The PDK used here is IHP SG13G2 with a modified .lib file: the timing, capacitance and power values were changed, while the .lef, .gds and wire RC files are unchanged. All results below are for the modified .lib, and differ from what the original PDK gives.

### config.mk
export PLATFORM = ihp-sg13g2
export DESIGN_NAME = pipe_cla_adder
export DESIGN_NICKNAME = d
export VERILOG_FILES = /design/src/rtl/cla_pkg.sv /design/src/rtl/cla_segment.sv /design/src/rtl/pipe_cla_adder.sv
export SDC_FILE = /design/constraint.sdc
export NUM_CORES = 1
export LEC_CHECK = 0
export ABC_AREA = 0
export BUFFER_PORTS_ARGS = -buffer_cell sg13g2_buf_2
export CAP_MARGIN = 10
export CORE_MARGIN = 24
export CORE_UTILIZATION = 60
export CTS_CLUSTER_SIZE = 6
export DETAILED_ROUTE_END_ITERATION = 6
export HOLD_SLACK_MARGIN = 0.15
export LIB_FILES = /design/modified/sg13g2_stdcell_typ_1p20V_25C.lib
export PLACE_DENSITY_LB_ADDON = 0.12
export SYNTH_ARGS = -nofsm -noshare
export SYNTH_HDL_FRONTEND = slang
export SYNTH_SLANG_ARGS = --single-unit
### constraint.sdc
create_clock -name i_clk -period 2.5 [get_ports i_clk]
set_clock_uncertainty 0.05 [all_clocks]
set_input_delay 0.75 -clock i_clk [delete_from_list [all_inputs] [get_ports i_clk]]
set_output_delay 0.75 -clock i_clk [all_outputs]
set_load 0.02 [all_outputs]
### src/rtl/cla_pkg.sv
// cla_pkg: shared types and configuration check for the pipelined CLA adder.
package cla_pkg;
  localparam int CLA_MAX_W = 64;
  typedef enum logic { OP_ADD = 1'b0, OP_SUB = 1'b1 } op_e;
  // Operands travel at full width; stage k consumes and fills segment k only.
  typedef struct packed {
    logic valid;
    op_e op;
    logic carry;
    logic [CLA_MAX_W-1:0] a;
    logic [CLA_MAX_W-1:0] b;
    logic [CLA_MAX_W-1:0] sum;
  } stage_t;
  function automatic bit cla_cfg_ok(input int dw, input int ns);
    return ns >= 1 && dw >= 1 && dw <= CLA_MAX_W && (dw % ns) == 0;
  endfunction
endpackage

### src/rtl/cla_segment.sv
// cla_segment: W-bit carry-lookahead slice built from group generate/propagate terms.
module cla_segment #(
  parameter int W = 4
) (
  input  logic [W-1:0] a_i,
  input  logic [W-1:0] b_i,
  input  logic         cin_i,
  output logic [W-1:0] sum_o,
  output logic         cout_o
);
  logic [W-1:0] g;
  logic [W-1:0] p;
  logic [W:0] c;
  assign g = a_i & b_i;
  assign p = a_i ^ b_i;
  always_comb begin
    logic gg;
    logic pp;
    gg = 1'b0;
    pp = 1'b1;
    c[0] = cin_i;
    for (int i = 0; i < W; i++) begin
      gg = g[i] | (p[i] & gg);
      pp = pp & p[i];
      c[i+1] = gg | (pp & cin_i);
    end
  end
  assign sum_o = p ^ c[W-1:0];
  assign cout_o = c[W];
endmodule

### src/rtl/pipe_cla_adder.sv
// pipe_cla_adder: segmented pipelined CLA add/subtract with valid/ready and a global stall.
// Optional PIPE_CLA_OVF_EN adds a signed-overflow output o_overflow.
module pipe_cla_adder
  import cla_pkg::*;
#(
  parameter int DATA_WIDTH = 17,
  parameter int NUM_STAGES = 1
) (
  input  logic                  i_clk,
  input  logic                  i_rst,
  input  logic                  i_valid,
  output logic                  o_ready,
  input  logic [DATA_WIDTH-1:0] i_data_one,
  input  logic [DATA_WIDTH-1:0] i_data_two,
  input  logic                  i_sub,
  input  logic                  i_cin,
  output logic                  o_valid,
  input  logic                  i_ready,
  output logic [DATA_WIDTH-1:0] o_data,
`ifdef PIPE_CLA_OVF_EN
  output logic                  o_overflow,
`endif
  output logic                  o_carry
);
  localparam int SEG_WIDTH = DATA_WIDTH / (NUM_STAGES < 1 ? 1 : NUM_STAGES);
  if (!cla_cfg_ok(DATA_WIDTH, NUM_STAGES)) begin : g_bad_cfg
    $error("pipe_cla_adder: DATA_WIDTH must be a multiple of NUM_STAGES (>=1) and <= CLA_MAX_W");
  end
  logic adv;
  stage_t last;
  logic unused_bits;
  for (genvar k = 0; k < NUM_STAGES; k++) begin : g_stage
    stage_t cur;
    stage_t st_d;
    stage_t st_q;
    logic [SEG_WIDTH-1:0] s;
    logic c;
    if (k == 0) begin : g_head
      // Subtraction enters as A + ~B + !cin; the inversion of B happens per segment.
      always_comb begin
        cur = '0;
        cur.valid = i_valid;
        cur.op = op_e'(i_sub);
        cur.carry = i_cin ^ i_sub;
        cur.a = CLA_MAX_W'(i_data_one);
        cur.b = CLA_MAX_W'(i_data_two);
      end
    end else begin : g_body
      assign cur = g_stage[k-1].st_q;
    end
    cla_segment #(.W(SEG_WIDTH)) u_seg (
      .a_i(cur.a[k*SEG_WIDTH +: SEG_WIDTH]),
      .b_i(cur.b[k*SEG_WIDTH +: SEG_WIDTH] ^ {SEG_WIDTH{cur.op == OP_SUB}}),
      .cin_i(cur.carry),
      .sum_o(s),
      .cout_o(c)
    );
    always_comb begin
      st_d = cur;
      st_d.sum[k*SEG_WIDTH +: SEG_WIDTH] = s;
      st_d.carry = c;
    end
    always_ff @(posedge i_clk or posedge i_rst)
      if (i_rst) st_q <= '0;
      else if (adv) st_q <= st_d;
  end
  assign last = g_stage[NUM_STAGES-1].st_q;
  assign adv = !last.valid || i_ready;
  assign o_ready = adv;
  assign o_valid = last.valid;
  assign o_data = last.sum[DATA_WIDTH-1:0];
  assign o_carry = last.carry;
`ifdef PIPE_CLA_OVF_EN
  assign o_overflow = (last.a[DATA_WIDTH-1] == (last.b[DATA_WIDTH-1] ^ (last.op == OP_SUB)))
                   && (last.sum[DATA_WIDTH-1] != last.a[DATA_WIDTH-1]);
`endif
  assign unused_bits = ^last;
endmodule

### ihp-sg13g2_excerpts/config.mk
# From ihp-sg13g2/config.mk (excerpt)
# A value set with ?= is a default, which the design's own settings replace.
export DONT_USE_CELLS += \
sg13g2_lgcp_1 \
sg13g2_sighold \
sg13g2_slgcp_1 \
sg13g2_dfrbp_2
export IO_PLACER_V ?= Metal2
export IO_PLACER_H ?= Metal3
export CORE_MARGIN ?= 17.5
export PLACE_DENSITY ?= 0.65
export MIN_ROUTING_LAYER    ?= Metal2
export MAX_ROUTING_LAYER    ?= Metal5
### ihp-sg13g2_excerpts/tech.lef
# From ihp-sg13g2/lef/sg13g2_tech.lef (excerpt)
LAYER Metal1
  TYPE ROUTING ;
  DIRECTION HORIZONTAL ;
  PITCH 0.42 ;
  WIDTH 0.16 ;
END Metal1
LAYER Metal2
  TYPE ROUTING ;
  DIRECTION VERTICAL ;
  PITCH 0.48 ;
  WIDTH 0.20 ;
END Metal2
LAYER Metal3
  TYPE ROUTING ;
  DIRECTION HORIZONTAL ;
  PITCH 0.42 ;
  WIDTH 0.20 ;
END Metal3
LAYER Metal4
  TYPE ROUTING ;
  DIRECTION VERTICAL ;
  PITCH 0.48 ;
  WIDTH 0.20 ;
END Metal4
LAYER Metal5
  TYPE ROUTING ;
  DIRECTION HORIZONTAL ;
  PITCH 0.42 ;
  WIDTH 0.20 ;
END Metal5
# From ihp-sg13g2/lef/sg13g2_stdcell.lef (excerpt)
SITE CoreSite
  CLASS CORE ;
  SIZE 0.48 BY 3.78 ;
END CoreSite
### ihp-sg13g2_excerpts/setRC.tcl
# From ihp-sg13g2/setRC.tcl (excerpt)
# kohm/um and pF/um, for estimates until the routed wires are extracted.
set_layer_rc -layer Metal2 -resistance 2.53519E-03 -capacitance 1.69121E-04
set_layer_rc -layer Metal3 -resistance 1.54329E-03 -capacitance 1.82832E-04
set_layer_rc -layer Metal4 -resistance 6.31424E-04 -capacitance 1.66454E-04
set_layer_rc -layer Metal5 -resistance 6.84051E-04 -capacitance 8.57431E-05
set_wire_rc -signal -resistance 2.07259E-03 -capacitance 1.73072E-04
set_wire_rc -clock -resistance 2.48603E-03 -capacitance 1.44812E-04
### ihp-sg13g2_excerpts/modified/cells.lib
/* modified .lib (not the original values) */
/* Excerpt of the modified library that the flow read. It holds, for a selection of cell families,
   the type with the most instances after synthesis (run 1). It also covers part of the worst setup
   path after layout (run 1). Some of that path's arcs have their delay table, with only the index
   points near the path's slews and loads. The other tables are samples, cut to their first index
   points. Other cells, attributes and tables are omitted. */
/* /design/modified/sg13g2_stdcell_typ_1p20V_25C.lib (modified) */
library (sg13g2_stdcell_typ_1p20V_25C) {
  delay_model : table_lookup;
  capacitive_load_unit (1,pf);
  leakage_power_unit : "1pW";
  time_unit : "1ns";
  voltage_unit : "1V";
  nom_voltage : 1.2;
  power_lut_template (POWER_7x7ds1) {
    variable_1 : input_transition_time;
    variable_2 : total_output_net_capacitance;
  }
  lu_table_template (TIMING_DELAY_7x7ds1) {
    variable_1 : input_net_transition;
    variable_2 : total_output_net_capacitance;
  }
  power_lut_template (passive_POWER_7x1ds1) {
    variable_1 : input_transition_time;
  }
  cell (sg13g2_a21oi_1) {
    area : 9.072;
    cell_leakage_power : 87.0025;
    pin (Y) {
      direction : "output";
      function : "!((A1*A2)+B1)";
      timing () {
        related_pin : "A1";
        timing_sense : negative_unate;
        timing_type : combinational;
        cell_rise (TIMING_DELAY_7x7ds1) {
          index_1 ("0.0186, 0.0966, 0.174");
          index_2 ("0.001, 0.0234, 0.039");
          values ( \
            "0.0309607, 0.117944, 0.177366", \
            "0.0479475, 0.139367, 0.199069", \
            "0.0572462, 0.157378, 0.21784" \
          );
        }
      }
    }
    pin (A1) {
      direction : "input";
      capacitance : 0.00310434;
      rise_capacitance : 0.0030755;
      fall_capacitance : 0.00313318;
    }
    pin (A2) {
      direction : "input";
      capacitance : 0.00314097;
      rise_capacitance : 0.00318869;
      fall_capacitance : 0.00309325;
    }
    pin (B1) {
      direction : "input";
      capacitance : 0.00296464;
      rise_capacitance : 0.00303726;
      fall_capacitance : 0.00289202;
    }
  }
  cell (sg13g2_and2_1) {
    area : 9.072;
    cell_leakage_power : 184.397;
    pin (X) {
      direction : "output";
      function : "(A*B)";
      timing () {
        related_pin : "A";
        timing_sense : positive_unate;
        timing_type : combinational;
        cell_rise (TIMING_DELAY_7x7ds1) {
          index_1 ("0.0186, 0.0966");
          index_2 ("0.001, 0.0234, 0.039");
          values ( \
            "0.0450823, 0.0918558, 0.121574", \
            "0.0669713, 0.114407, 0.144073" \
          );
        }
      }
    }
    pin (A) {
      direction : "input";
      capacitance : 0.00277139;
      rise_capacitance : 0.00277336;
      fall_capacitance : 0.00276941;
    }
    pin (B) {
      direction : "input";
      capacitance : 0.00276437;
      rise_capacitance : 0.00282256;
      fall_capacitance : 0.00270619;
    }
  }
  cell (sg13g2_buf_1) {
    area : 7.2576;
    cell_leakage_power : 80.5314;
    pin (X) {
      direction : "output";
      function : "A";
    }
    pin (A) {
      direction : "input";
      capacitance : 0.00208232;
      rise_capacitance : 0.00210931;
      fall_capacitance : 0.00205533;
    }
  }
  cell (sg13g2_buf_2) {
    area : 9.072;
    pin (X) {
      direction : "output";
      function : "A";
      timing () {
        related_pin : "A";
        timing_sense : positive_unate;
        timing_type : combinational;
        cell_fall (TIMING_DELAY_7x7ds1) {
          index_1 ("0.0186, 0.0966, 0.174, 0.3294");
          index_2 ("0.001, 0.0468");
          values ( \
            "0.0567744, 0.113988", \
            "0.0905157, 0.148939", \
            "0.112699, 0.172894", \
            "0.143996, 0.208615" \
          );
        }
      }
    }
    pin (A) {
      direction : "input";
      capacitance : 0.00240972;
      rise_capacitance : 0.00244996;
      fall_capacitance : 0.00236948;
    }
  }
  cell (sg13g2_dfrbpq_1) {
    area : 48.9888;
    cell_leakage_power : 505.411;
    pin (Q) {
      direction : "output";
      function : "IQ";
      timing () {
        related_pin : "CLK";
        timing_sense : non_unate;
        timing_type : rising_edge;
        cell_rise (TIMING_DELAY_7x7ds1) {
          index_1 ("0.0186, 0.0966");
          index_2 ("0.001, 0.0234");
          values ( \
            "0.114108, 0.161736", \
            "0.141535, 0.189582" \
          );
        }
      }
    }
    pin (CLK) {
      direction : "input";
      capacitance : 0.00265889;
      rise_capacitance : 0.00285058;
      fall_capacitance : 0.00243526;
      internal_power () {
        rise_power (passive_POWER_7x1ds1) {
          index_1 ("0.0186, 0.0966");
          values ( \
            "0.00806416, 0.00778216" \
          );
        }
      }
    }
    pin (D) {
      direction : "input";
      capacitance : 0.00136284;
      rise_capacitance : 0.00135315;
      fall_capacitance : 0.00137253;
    }
    pin (RESET_B) {
      direction : "input";
      capacitance : 0.00488319;
      rise_capacitance : 0.00489273;
      fall_capacitance : 0.00487524;
    }
    ff (IQ,IQN) {
      clear : "RESET_B'";
      clocked_on : "CLK";
      next_state : "D";
    }
  }
  cell (sg13g2_inv_1) {
    area : 5.4432;
    cell_leakage_power : 59.223;
    pin (Y) {
      direction : "output";
      function : "!(A)";
      timing () {
        related_pin : "A";
        timing_sense : negative_unate;
        timing_type : combinational;
        cell_fall (TIMING_DELAY_7x7ds1) {
          index_1 ("0.174, 0.3294");
          index_2 ("0.0234, 0.039, 0.0648");
          values ( \
            "0.142781, 0.184402, 0.244267", \
            "0.19067, 0.244361, 0.317015" \
          );
        }
      }
    }
    pin (A) {
      direction : "input";
      capacitance : 0.00321154;
      rise_capacitance : 0.0032695;
      fall_capacitance : 0.0031536;
    }
  }
  cell (sg13g2_mux2_1) {
    area : 18.144;
    cell_leakage_power : 169.974;
    pin (X) {
      direction : "output";
      function : "(!S*A0)+(S*A1)";
      timing () {
        related_pin : "A0";
        timing_sense : positive_unate;
        timing_type : combinational;
        cell_rise (TIMING_DELAY_7x7ds1) {
          index_1 ("0.0186, 0.0966");
          index_2 ("0.001, 0.0234");
          values ( \
            "0.0544337, 0.103091", \
            "0.0789026, 0.127789" \
          );
        }
      }
    }
    pin (A0) {
      direction : "input";
      capacitance : 0.00380935;
      rise_capacitance : 0.00386752;
      fall_capacitance : 0.00375117;
    }
    pin (A1) {
      direction : "input";
      capacitance : 0.00395192;
      rise_capacitance : 0.00400985;
      fall_capacitance : 0.00389398;
    }
    pin (S) {
      direction : "input";
      capacitance : 0.00691892;
      rise_capacitance : 0.00698233;
      fall_capacitance : 0.00685552;
    }
  }
  cell (sg13g2_nand2_1) {
    area : 7.2576;
    cell_leakage_power : 119.431;
    pin (Y) {
      direction : "output";
      function : "!(A*B)";
      timing () {
        related_pin : "A";
        timing_sense : negative_unate;
        timing_type : combinational;
        cell_rise (TIMING_DELAY_7x7ds1) {
          index_1 ("0.0186, 0.0966, 0.174");
          index_2 ("0.001, 0.0234");
          values ( \
            "0.0159026, 0.0608022", \
            "0.0305939, 0.0906591", \
            "0.0379255, 0.114316" \
          );
        }
      }
    }
    pin (A) {
      direction : "input";
      capacitance : 0.00386715;
      rise_capacitance : 0.00392304;
      fall_capacitance : 0.00381125;
    }
    pin (B) {
      direction : "input";
      capacitance : 0.00399068;
      rise_capacitance : 0.00414868;
      fall_capacitance : 0.00383267;
    }
  }
  cell (sg13g2_nor2_1) {
    area : 7.2576;
    cell_leakage_power : 108.63;
    pin (Y) {
      direction : "output";
      function : "!(A+B)";
    }
    pin (A) {
      direction : "input";
      capacitance : 0.00364882;
      rise_capacitance : 0.00361462;
      fall_capacitance : 0.00368302;
    }
    pin (B) {
      direction : "input";
      capacitance : 0.00350287;
      rise_capacitance : 0.00359132;
      fall_capacitance : 0.00341441;
    }
  }
  cell (sg13g2_nor2b_1) {
    area : 9.072;
    pin (Y) {
      direction : "output";
      function : "!(A+!B_N)";
      timing () {
        related_pin : "A";
        timing_sense : negative_unate;
        timing_type : combinational;
        cell_rise (TIMING_DELAY_7x7ds1) {
          index_1 ("0.0186, 0.0966");
          index_2 ("0.0234, 0.039");
          values ( \
            "0.136151, 0.209187", \
            "0.164722, 0.237851" \
          );
        }
      }
    }
    pin (A) {
      direction : "input";
      capacitance : 0.00350818;
      rise_capacitance : 0.00359686;
      fall_capacitance : 0.0034195;
    }
    pin (B_N) {
      direction : "input";
      capacitance : 0.00271912;
      rise_capacitance : 0.00275536;
      fall_capacitance : 0.00268289;
    }
  }
  cell (sg13g2_o21ai_1) {
    area : 9.072;
    cell_leakage_power : 124.107;
    pin (Y) {
      direction : "output";
      function : "!((A1+A2)*B1)";
      timing () {
        related_pin : "A1";
        timing_sense : negative_unate;
        timing_type : combinational;
        cell_rise (TIMING_DELAY_7x7ds1) {
          index_1 ("0.0186, 0.0966, 0.174");
          index_2 ("0.001, 0.0234, 0.039");
          values ( \
            "0.0661731, 0.221391, 0.327674", \
            "0.0943948, 0.253472, 0.360035", \
            "0.112745, 0.280927, 0.387881" \
          );
        }
      }
      internal_power () {
        related_pin : "B1";
        rise_power (POWER_7x7ds1) {
          index_1 ("0.0186, 0.0966, 0.174");
          index_2 ("0.001, 0.0234, 0.039");
          values ( \
            "0.00157079, 0.00204713, 0.00204006", \
            "0.00142854, 0.00182821, 0.00186435", \
            "0.00156606, 0.00169404, 0.00182051" \
          );
        }
      }
    }
    pin (A1) {
      direction : "input";
      capacitance : 0.00380985;
      rise_capacitance : 0.00391452;
      fall_capacitance : 0.00370518;
    }
    pin (A2) {
      direction : "input";
      capacitance : 0.00377488;
      rise_capacitance : 0.00398612;
      fall_capacitance : 0.00356364;
    }
    pin (B1) {
      direction : "input";
      capacitance : 0.00362688;
      rise_capacitance : 0.00372857;
      fall_capacitance : 0.00352519;
    }
  }
  cell (sg13g2_or3_1) {
    area : 12.7008;
    cell_leakage_power : 129.238;
    pin (X) {
      direction : "output";
      function : "(A+B+C)";
      timing () {
        related_pin : "A";
        timing_sense : positive_unate;
        timing_type : combinational;
        cell_rise (TIMING_DELAY_7x7ds1) {
          index_1 ("0.0186, 0.0966, 0.174");
          index_2 ("0.001, 0.0234, 0.039");
          values ( \
            "0.0438984, 0.089894, 0.119617", \
            "0.0717006, 0.117964, 0.14766", \
            "0.0906025, 0.137609, 0.167279" \
          );
        }
      }
    }
    pin (A) {
      direction : "input";
      capacitance : 0.00246452;
      rise_capacitance : 0.00247457;
      fall_capacitance : 0.00245448;
    }
    pin (B) {
      direction : "input";
      capacitance : 0.00240125;
      rise_capacitance : 0.00243616;
      fall_capacitance : 0.00236634;
    }
    pin (C) {
      direction : "input";
      capacitance : 0.00228293;
      rise_capacitance : 0.00237442;
      fall_capacitance : 0.00219144;
    }
  }
  cell (sg13g2_xnor2_1) {
    area : 14.5152;
    cell_leakage_power : 136.337;
    pin (Y) {
      direction : "output";
      function : "!(A^B)";
      timing () {
        related_pin : "A";
        timing_sense : non_unate;
        timing_type : combinational;
        cell_rise (TIMING_DELAY_7x7ds1) {
          index_1 ("0.0186, 0.0966, 0.174");
          index_2 ("0.001, 0.0234, 0.039");
          values ( \
            "0.0451488, 0.154724, 0.229368", \
            "0.0680084, 0.181424, 0.25637", \
            "0.0822092, 0.204485, 0.280078" \
          );
        }
      }
      internal_power () {
        related_pin : "B";
        rise_power (POWER_7x7ds1) {
          index_1 ("0.0186, 0.0966");
          index_2 ("0.001, 0.0234, 0.039");
          values ( \
            "0.00572736, 0.00570355, 0.00557361", \
            "0.00548458, 0.00559809, 0.0055705" \
          );
        }
      }
    }
    pin (A) {
      direction : "input";
      capacitance : 0.0059591;
      rise_capacitance : 0.00599428;
      fall_capacitance : 0.00592392;
    }
    pin (B) {
      direction : "input";
      capacitance : 0.00539361;
      rise_capacitance : 0.00541619;
      fall_capacitance : 0.00537103;
    }
  }
}
# results with the modified .lib
After elaboration in Yosys (flattened, before gate mapping)
Cells that the tools add are included.
{"block": "totals", "output_inout_bits": 20, "latch_bits": 0, "inputBits": 40, "word_cells": 92, "ramBits": 0, "mem_count": 0, "romBits": 0, "ff_bits": 19}
{"block": "op_classes", "n_mux": 0, "div": 0, "n_lt_le_gt_ge": 0, "n_bitwise": 87, "multipliers": 0, "n_addsub": 0, "reduce_logical": 2, "shift": 0, "eq_ne": 0}
{"operator": "17-bit bitwise XOR", "n": 3}
{"operator": "1-bit AND", "n": 49}
{"operator": "1-bit OR", "n": 33}
{"operator": "17-bit AND", "n": 1}
{"operator": "1-bit zero test", "n": 1}
{"operator": "1-bit logical OR", "n": 1}
{"operator": "1-bit bitwise XOR", "n": 1}

Depth between registers and ports, before layout
Gate-level depths: netlist (run 1).
{"block": "depth", "ltp_word": 35, "mapped_depth": 13, "ltp_nobuf": 11}

By module
From an unflattened synthesis (run 1), not the netlist that was laid out.
{"block": "unflattened", "hier_cells": 209, "area_unflattened_um2": 3209.6}
{"module": "pipe_cla_adder", "cells_each": 62, "n_inst": 1, "area_each_um2": 1642.0, "seq_area_each_um2": 930.8}
{"module": "cla_segment", "cells_each": 147, "n_inst": 1, "area_each_um2": 1567.6, "seq_area_each_um2": 0.0}

Worst setup path after synthesis (run 1)
No wires, ideal clock.
{"block": "synth_timing", "path_type": "input-to-output", "startpoint": "input port i_ready", "endpoint": "output port o_ready", "arrival_time_ns": 1.150, "t_required_ns": 1.700, "stages": 4, "path_slack_ns": 0.550, "path_buffers": 2, "cell_sequence": "nor2b_1 buf_1 inv_1 buf_1"}
{"block": "synth_between", "elab_chain_len": 1}
{"item": "start: declaration", "line": "pipe_cla_adder.sv:18", "rtl": "input logic i_ready,"}
{"item": "1-bit logical OR", "line": "pipe_cla_adder.sv:68", "rtl": "assign adv = !last.valid || i_ready;"}
{"item": "end: declaration", "line": "pipe_cla_adder.sv:12", "rtl": "output logic o_ready,"}
No other way between the ends.

Final worst setup path (run 1)
Same ends and word-level chain as after synthesis.

The excerpt's cells in the synthesized netlist (run 1)
{"cell": "o21ai_1", "n": 35, "total_area_um2": 317.5}
{"cell": "xnor2_1", "n": 30, "total_area_um2": 435.5}
{"cell": "a21oi_1", "n": 30, "total_area_um2": 272.2}
{"cell": "nand2_1", "n": 27, "total_area_um2": 196.0}
{"cell": "nor2_1", "n": 27, "total_area_um2": 196.0}
{"cell": "inv_1", "n": 25, "total_area_um2": 136.1}
{"cell": "dfrbpq_1", "n": 19, "total_area_um2": 930.8}
{"cell": "buf_1", "n": 17, "total_area_um2": 123.4}
{"cell": "and2_1", "n": 13, "total_area_um2": 117.9}
{"cell": "nor2b_1", "n": 13, "total_area_um2": 117.9}
{"cell": "buf_2", "n": 8, "total_area_um2": 72.6}
{"cell": "or3_1", "n": 6, "total_area_um2": 76.2}
{"cell": "mux2_1", "n": 5, "total_area_um2": 90.7}
{"cell": "types not in the excerpt (24)", "n": 130, "total_area_um2": 1621.7}
{"cell": "all cells", "n": 385, "total_area_um2": 4704.3}

Worst setup path after layout (run 1), arc by arc
Extracted parasitics: loads include the wires, and delays are computed at the effective capacitance, not at the whole load.
{"block": "layout_launch", "path_type": "input-to-output", "port_arrival_ns": 0.7500}
{"cell": "buf_2", "pins": "A->X", "edges": "fall->fall", "input_wire_delay_ns": 0.0001, "in_slew_ns": 0.0001, "fanout": 1, "output_load_pF": 0.0057, "cell_delay_ns": 0.0546}
{"cell": "nor2b_1", "pins": "A->Y", "edges": "fall->rise", "input_wire_delay_ns": 0.0001, "in_slew_ns": 0.0200, "fanout": 6, "output_load_pF": 0.0317, "cell_delay_ns": 0.1752}
{"cell": "inv_1", "pins": "A->Y", "edges": "rise->fall", "input_wire_delay_ns": 0.0004, "in_slew_ns": 0.2196, "fanout": 6, "output_load_pF": 0.0277, "cell_delay_ns": 0.1693}
{"cell": "buf_2", "pins": "A->X", "edges": "fall->fall", "input_wire_delay_ns": 0.0002, "in_slew_ns": 0.1213, "fanout": 1, "output_load_pF": 0.0242, "cell_delay_ns": 0.1272}
{"block": "layout_path_end", "arrival_time_ns": 1.2775, "t_required_ns": 1.7000, "path_slack_ns": 0.4225}

# results with the modified .lib
==> flow_summary.toml, run 1 <==
[run_status]
status = "completed"

[yosys]
synth-compound-area-share = 0.206
netlist_area_sq_um = 4700
muxShareOfSynthArea = 0.0193
yosys-top-cells-area = "dfrbpq_1 (20%), xnor2_1 (9.3%), o21ai_1 (6.7%)"
synthCells = 385
synth_top_area_frac = 0.198
synth.avg_cell_area_sq_um = 12.2
synth-xor-area-share = 0.136
synth_area_leader_cell = "dfrbpq_1"
ys_seq_area_frac = 0.198
synth_comb_area_leader = "simple AND/OR/NAND/NOR gates"
synth_seq_cells = 19
synth_simple_gate_area_frac = 0.309
yosysWarnings = 1
ys_types = 37
syn_nets = 425

[cells_and_area]
syn2layout_area_growth_pct = 7.06
finalInstanceArea_sq_um = 5040
drive_gt1_frac = 0.171
nFillCells = 414
n_antenna_cell = 0
multiInputGateArea_sq_um = 3150
post-route-util = 0.686
final_nets = 480
regArea_sq_um = 931

[critical_path]
regToRegSetupSlack_ns = 1.47
worstSetupStartpointType = "input pin"
worstReg2RegStart = "o_valid"
end_kind = "output pin"
cp.required_ns = 1.70
r2r_cells = 6
arrival_ns = 1.28
cp_max_fo = 6
crit_type = "in2out"
reg2reg_to = "o_data[3]"

[sta]
period_minus_slack_ns = 2.08
tightest_slew_ns = 0.225
post-route-period-util = 0.831
maxSlewViolCount = 0
fanout_violations = 0
max_freq_mhz = 481
finalHoldViolations = 0
worst_slack_ns = 0.422
rsz0062_at_grt = "no"
finalSetupViolCount = 0
relSlewSlack = 0.910
fin_setup_tns_ns = 0

[floorplan]
start_util = 0.641
io-pin-count = 60
rows = 22
core_area_sq_um = 7340
fp.dieW_um = 137
die_h_um = 137
dieArea_sq_um = 18600
n_tap_cell = 0

[placement]
dpl.hpwl_um = 8290
post-place-ws_ns = 0.360
port_buffers = 59
gp_congestion = 0.523
place_area_sq_um = 4960

[route]
drt-vias-per-instance = 6.21
drt-pass1-iter-count = 4
drc_errors = 0
routed_wl_um = 9870
drt_iter0_markers = 182
vias = 2728
ant_nets = 0
routedWlPerCell_um = 22.5

[cts]
root_buffer = "buf_4"
cts_post_setup_buffers_inserted = 0
htree_levels = 2
clk_pin_slew_worst_paths_ns = 0.03
cts_buffer_depth = 2
cts_sinks = 19
clock_latency_ns = 0.17
numCtsBuffers = 5
cts_tree = "done"
ctsResizeCount = 0
hold_buffers = 0

[global_routing]
grt_util_all_layers = 0.0746
overflow = 0
antenna_found_initial = 0
grt_pass1_wl_um = 16300
first_global_vias = 2759
grt_max_degree = 9

[worst_hold_path]
holdCritPathClass = "reg2reg"
min_path_cells = 2
min_from = "o_data[2]"
hold_path_end = "o_data[2]"

[flow_run]
drv_cap = 0

[pwr]
power.density_nw_per_um2 = 188
ir_drop_mv = 1.90
leakage_nw = 130
total_power_w = 0.000945
[power breakdown]
part / switching [W] / total (W) / internal, W
clock network: 0.0000706 / 0.000130 / 0.0000592
registers: 0.0000253 / 0.000390 / 0.000365
logic: 0.000275 / 0.000425 / 0.000150
[state kept, by name, summed over array words and instances (netlist names)]
| signal | flops |
|---|---|
| o_data | 17 |
| o_carry | 1 |
| o_valid | 1 |
[cell usage after synthesis (all sizes together)]
| library cell | n |
|---|---|
| nor2b | 14 |
| or4 | 2 |
| or3 | 6 |
| buf | 37 |
| and2 | 13 |
| nor3 | 10 |
| or2 | 5 |
| xnor2 | 30 |
| o21ai | 35 |
| a21o | 9 |
| nand2b | 12 |
| nand3 | 18 |
| inv | 26 |
| xor2 | 14 |
| a22oi | 11 |
| nor2 | 28 |
| nand2 | 28 |
| nor4 | 2 |
| mux2 | 5 |
| nand3b | 6 |
| and3 | 1 |
| and4 | 2 |
| a221oi | 8 |
| a21oi | 32 |
| dfrbpq | 19 |
| nand4 | 12 |
[through the flow]
stage	hold WS [ns]	cells
after floorplan	0.188	385
after global placement	0.156	433
after detailed placement	0.158	433
after CTS	0.165	439
after global routing	0.179	439
final	0.164	439
[kinds of logic after synthesis]
group	count (synthesis)
buffers and inverters	63
flip-flops	19
multiplexers	5
XOR/XNOR	44
AO/OA/AOI/OAI	95
AND/OR/NAND/NOR	159
[layout make-up]
cell class              instances  area share
multi-input cells             303       0.626
clock buffers                   6      0.0162
repair buffers                 85       0.144
inverters                      26      0.0285
flip-flops and latches         19       0.185
[worst max-delay path by stage]
stage	startpoint	end	slack, ns	depth (start not counted)
floorplan	i_ready	o_ready	0.55	4
global placement	i_data_two[1]	o_carry	0.41	12
detailed placement	i_sub	o_data[16]	0.36	13
CTS	i_ready	o_ready	0.43	4
global route	i_data_two[1]	o_carry	0.36	12
finish	i_ready	o_ready	0.42	4
[per-layer routing]
layer | wire length (um) | GRT usage | vias to the layer above
Metal2 | 4980 | 0.180 | 1220
Metal1 | - | - | 1429
Metal5 | 40 | 0 | -
Metal4 | 319 | 0.00227 | 3
Metal3 | 4530 | 0.122 | 76
[worst max-delay path, stage by stage]
cell and delay (ns):
buf_2 0.05, nor2b_1 0.18, inv_1 0.17, buf_2 0.13
[cell usage in the layout, fill, tap and decap left out, types with 11 or more instances in the layout]
| cell type | instances |
|---|---|
| a21oi_1 | 30 |
| nand3_1 | 18 |
| nand2b_1 | 12 |
| xor2_1 | 14 |
| nor2b_1 | 13 |
| nor2_1 | 27 |
| dfrbpq_1 | 19 |
| nand4_1 | 12 |
| xnor2_1 | 30 |
| and2_1 | 13 |
| buf_1 | 24 |
| inv_1 | 25 |
| nand2_1 | 27 |
| a22oi_1 | 11 |
| buf_2 | 62 |
| o21ai_1 | 35 |
(Power assumes the default switching activity.)
==> run 2: changes to the inputs <==
- CORE_UTILIZATION: 60 -> 58
- clock period: 2.5 -> 2 ns (I/O delays scaled with it)
# results with the modified .lib
==> flow_summary.toml, run 2 (synthesized netlist as in run 1, its figures left out) <==
[run_status]
status = "completed"

[critical_path]
cp.required_ns = 2.03
crit_type = "in2reg"
arrival_ns = 1.85
end_kind = "flop"
worstSetupStartpointType = "input pin"
cp_max_fo = 6

[global_routing]
overflow = 0
first_global_vias = 2720
grt_pass1_wl_um = 15900
antenna_found_initial = 0
grt_util_all_layers = 0.0697
grt_max_degree = 9

[cells_and_area]
multiInputGateArea_sq_um = 3150
final_cell_mix = "buf_2 (66), o21ai_1 (35), a21oi_1 (30), xnor2_1 (30)"
nFillCells = 434
regArea_sq_um = 931
n_antenna_cell = 0
final_common_cell = "buf_2"
final_nets = 485
syn2layout_area_growth_pct = 8.14
largest_register_ffs = 17
finalInstanceArea_sq_um = 5090
drive_gt1_frac = 0.180

[floorplan]
fp.dieW_um = 138
start_util = 0.603
dieArea_sq_um = 19100
n_tap_cell = 0
io-pin-count = 60
die_h_um = 138
core_area_sq_um = 7800
rows = 23

[sta]
worst_slack_ns = 0.184
finalSetupViolCount = 0
fanout_violations = 0
tightest_slew_ns = 0.236
post-route-period-util = 0.908
fin_setup_tns_ns = 0
rsz0062_at_grt = "no"
relSlewSlack = 0.906
period_minus_slack_ns = 1.82
maxSlewViolCount = 0
finalHoldViolations = 0
max_freq_mhz = 551

[pwr]
p_int_w = 0.000720
p_switching_w = 0.000455
ir_drop_mv = 2.24
clock_power_share = 0.136
swShare = 0.387
seqPwrFrac = 0.416
power.density_nw_per_um2 = 231
comb_power_share = 0.449
leakage_nw = 148

[route]
ant_nets = 0
vias = 2720
drt_iter0_markers = 165
drt-vias-per-instance = 6.13
drc_errors = 0
routed_wl_um = 9600
drt-pass1-iter-count = 4
routedWlPerCell_um = 21.6

[cts]
hold_buffers = 0
ctsResizeCount = 0
cts_post_setup_buffers_inserted = 0
cts_sinks = 19
cts_tree = "done"
clock_latency_ns = 0.17
root_buffer = "buf_4"
clk_pin_slew_worst_paths_ns = 0.04
cts_buffer_depth = 2
numCtsBuffers = 5
htree_levels = 2

[placement]
dpl.hpwl_um = 8060
gp_congestion = 0.540
port_buffers = 59
post-place-ws_ns = 0.0298
place_area_sq_um = 5010

[flow_run]
drv_cap = 0

[worst_hold_path]
holdCritPathClass = "reg2reg"
-- run 2: changes by cell type in the layout (fill, tap and decap cells not counted), sizes merged --
cell / change
buf: +5
-- run 2: final timing paths --
kind	startpoint	to	slack, ns	cells past startpoint
min in group asynchronous	i_rst	o_data[1]	0.63	2
hold / removal	o_data[14]	o_data[14]	0.16	2
setup reg to reg	o_valid	o_data[7]	1.06	5
setup / recovery	i_sub	o_data[16]	0.18	12
max in group asynchronous	i_rst	o_data[11]	0.99	3
hold reg to reg	o_data[14]	o_data[14]	0.16	2
-- run 2: per-layer routing --
| layer | global-route usage | routed length [um] |
|---|---|---|
| Metal3 | 0.114 | 4460 |
| Metal5 | 0 | 0 |
| Metal4 | 0 | 237 |
| Metal2 | 0.171 | 4900 |
-- run 2: worst max-delay path: stages --
cell	delay, ns
buf_2	0.08
nor2b_1	0.07
o21ai_1	0.19
o21ai_1	0.09
a22oi_1	0.12
nand4_1	0.10
a21o_1	0.13
nand4_1	0.06
nand4_1	0.16
nor4_1	0.15
nor3_1	0.06
a22oi_1	0.05
-- run 2: layout make-up --
| class | count | share of cell area |
|---|---|---|
| clock buffers | 6 | 0.0160 |
| flip-flops and latches | 19 | 0.183 |
| multi-input cells | 303 | 0.620 |
| inverters | 26 | 0.0282 |
| repair buffers | 90 | 0.153 |
-- run 2: power by group through the flow --
| stage | clock network [W] | logic (W) | registers, W |
|---|---|---|---|
| after floorplan | 0 | 0.000335 | 0.000539 |
| after global placement | 0 | 0.000517 | 0.000491 |
| after detailed placement | 0 | 0.000529 | 0.000492 |
| after CTS | 0.000163 | 0.000531 | 0.000489 |
| after global routing | 0.000181 | 0.000589 | 0.000497 |
| final | 0.000159 | 0.000527 | 0.000489 |
-- run 2: through the flow --
| stage | hold slack, ns | utilization | total power (W) | std cells |
|---|---|---|---|---|
| finish | 0.165 | 0.652 | 0.00117 | 444 |
| global route | 0.181 | 0.652 | 0.00127 | 444 |
| CTS | 0.167 | 0.652 | 0.00118 | 444 |
| detailed placement | 0.159 | 0.641 | 0.00102 | 438 |
| global placement | 0.154 | 0.641 | 0.00101 | 438 |
| floorplan | 0.188 | - | 0.000875 | 385 |
==> run 3: changes to the inputs <==
- CORE_MARGIN: 24 -> 20
# results with the modified .lib
==> flow_summary.toml, run 3 (synthesized netlist as in run 1, its figures left out) <==
[cells_and_area]
drive_gt1_frac = 0.172
largest_register_ffs = 17
final_cell_mix = "buf_2 (63), o21ai_1 (35), a21oi_1 (30), xnor2_1 (30)"
syn2layout_area_growth_pct = 7.40
final_common_cell = "buf_2"
n_antenna_cell = 0
nFillCells = 470
finalInstanceArea_sq_um = 5050
final_nets = 482

[placement]
place_area_sq_um = 4970
dpl.hpwl_um = 7800
post-place-ws_ns = -0.00164
port_buffers = 59
gp_congestion = 0.548

[critical_path]
cp.required_ns = 2.03
arrival_ns = 1.87
worstSetupStartpointType = "input pin"
crit_type = "in2reg"
cp_max_fo = 7
end_kind = "flop"

[global_routing]
overflow = 0
first_global_vias = 2621
antenna_found_initial = 0
grt_max_degree = 9
grt_pass1_wl_um = 14900
grt_util_all_layers = 0.0729

[floorplan]
fp.dieW_um = 130
core_area_sq_um = 7800
die_h_um = 130
io-pin-count = 60
n_tap_cell = 0
rows = 23
start_util = 0.603
dieArea_sq_um = 16900

[sta]
relSlewSlack = 0.906
period_minus_slack_ns = 1.84
finalHoldWorstSlack_ns = 0.168
fanout_violations = 0
maxSlewViolCount = 0
post-route-period-util = 0.920
finalSetupViolCount = 0
tightest_slew_ns = 0.236
finalHoldViolations = 0
worst_slack_ns = 0.160
max_freq_mhz = 543
rsz0062_at_grt = "no"

[cts]
cts_buffer_depth = 2
cts_post_setup_buffers_inserted = 0
htree_levels = 2
cts_sinks = 19
root_buffer = "buf_4"
ctsResizeCount = 0
clock_latency_ns = 0.16
clk_pin_slew_worst_paths_ns = 0.04
hold_buffers = 0
numCtsBuffers = 5
cts_tree = "done"

[route]
wl_metal4_um = 123
routed_wl_um = 9290
drt-vias-per-instance = 5.99
drc_errors = 0
metal3_length_um = 4340
drt-pass1-iter-count = 4
vias = 2642
drt_iter0_markers = 100
ant_nets = 0
wl_metal2_um = 4840
routedWlPerCell_um = 21.1

[run_status]
status = "completed"

[flow_run]
drv_cap = 0

[pwr]
ir_drop_mv = 1.84
leakage_nw = 144
power.density_nw_per_um2 = 231

[worst_hold_path]
holdCritPathClass = "reg2reg"
## run 3: cell count changes in the layout (fill, tap and decap cells not counted), sizes merged
cell  change
buf       -3
## run 3: worst paths after layout
path,start,end,slack [ns],depth (start not counted)
max,i_sub,o_carry,0.16,13
min,o_data[8],o_data[8],0.17,2
max reg2reg,o_valid,o_data[7],1.04,6
min reg2reg,o_data[8],o_data[8],0.17,2
max in group asynchronous,i_rst,o_data[10],0.97,3
min in group asynchronous,i_rst,o_data[0],0.64,2
## run 3: worst max-delay path: stages
cell	delay [ns]
buf_2	0.09
buf_1	0.13
nor2_1	0.07
mux2_1	0.09
a221oi_1	0.09
nand4_1	0.17
nand4_1	0.06
a21o_1	0.12
nand4_1	0.18
and2_1	0.11
a21oi_2	0.05
a21oi_1	0.05
a22oi_1	0.05
## run 3: final cells by class
class / count / area, sq um / share of cell area
inverters: 26 / 143 / 0.0284
clock buffers: 6 / 81.6 / 0.0162
multi-input cells: 303 / 3150 / 0.624
flip-flops and latches: 19 / 931 / 0.184
repair buffers: 87 / 744 / 0.147
## run 3: stage by stage
stage | total power [W] | TNS (ns) | std cells | util
global placement | 0.00100 | 0 | 435 | 0.637
global route | 0.00124 | 0 | 441 | 0.648
detailed placement | 0.00102 | -0.00164 | 435 | 0.637
floorplan | 0.000875 | 0 | 385 | -
CTS | 0.00117 | 0 | 441 | 0.648
finish | 0.00117 | 0 | 441 | 0.648
## run 3: power by group
group          switching (W)  internal [W]  total (W)
registers          0.0000323      0.000456   0.000489
logic               0.000336      0.000188   0.000523
clock network      0.0000795     0.0000739   0.000153
total               0.000448      0.000718    0.00117
## run 3: metal layers
| layer | global-route usage | vias up | part of all wire |
|---|---|---|---|
| Metal1 | - | 1436 | - |
| Metal2 | 0.178 | 1178 | 0.52 |
| Metal3 | 0.121 | 28 | 0.47 |
| Metal4 | 0 | 0 | 0.013 |
| Metal5 | 0 | - | 0 |
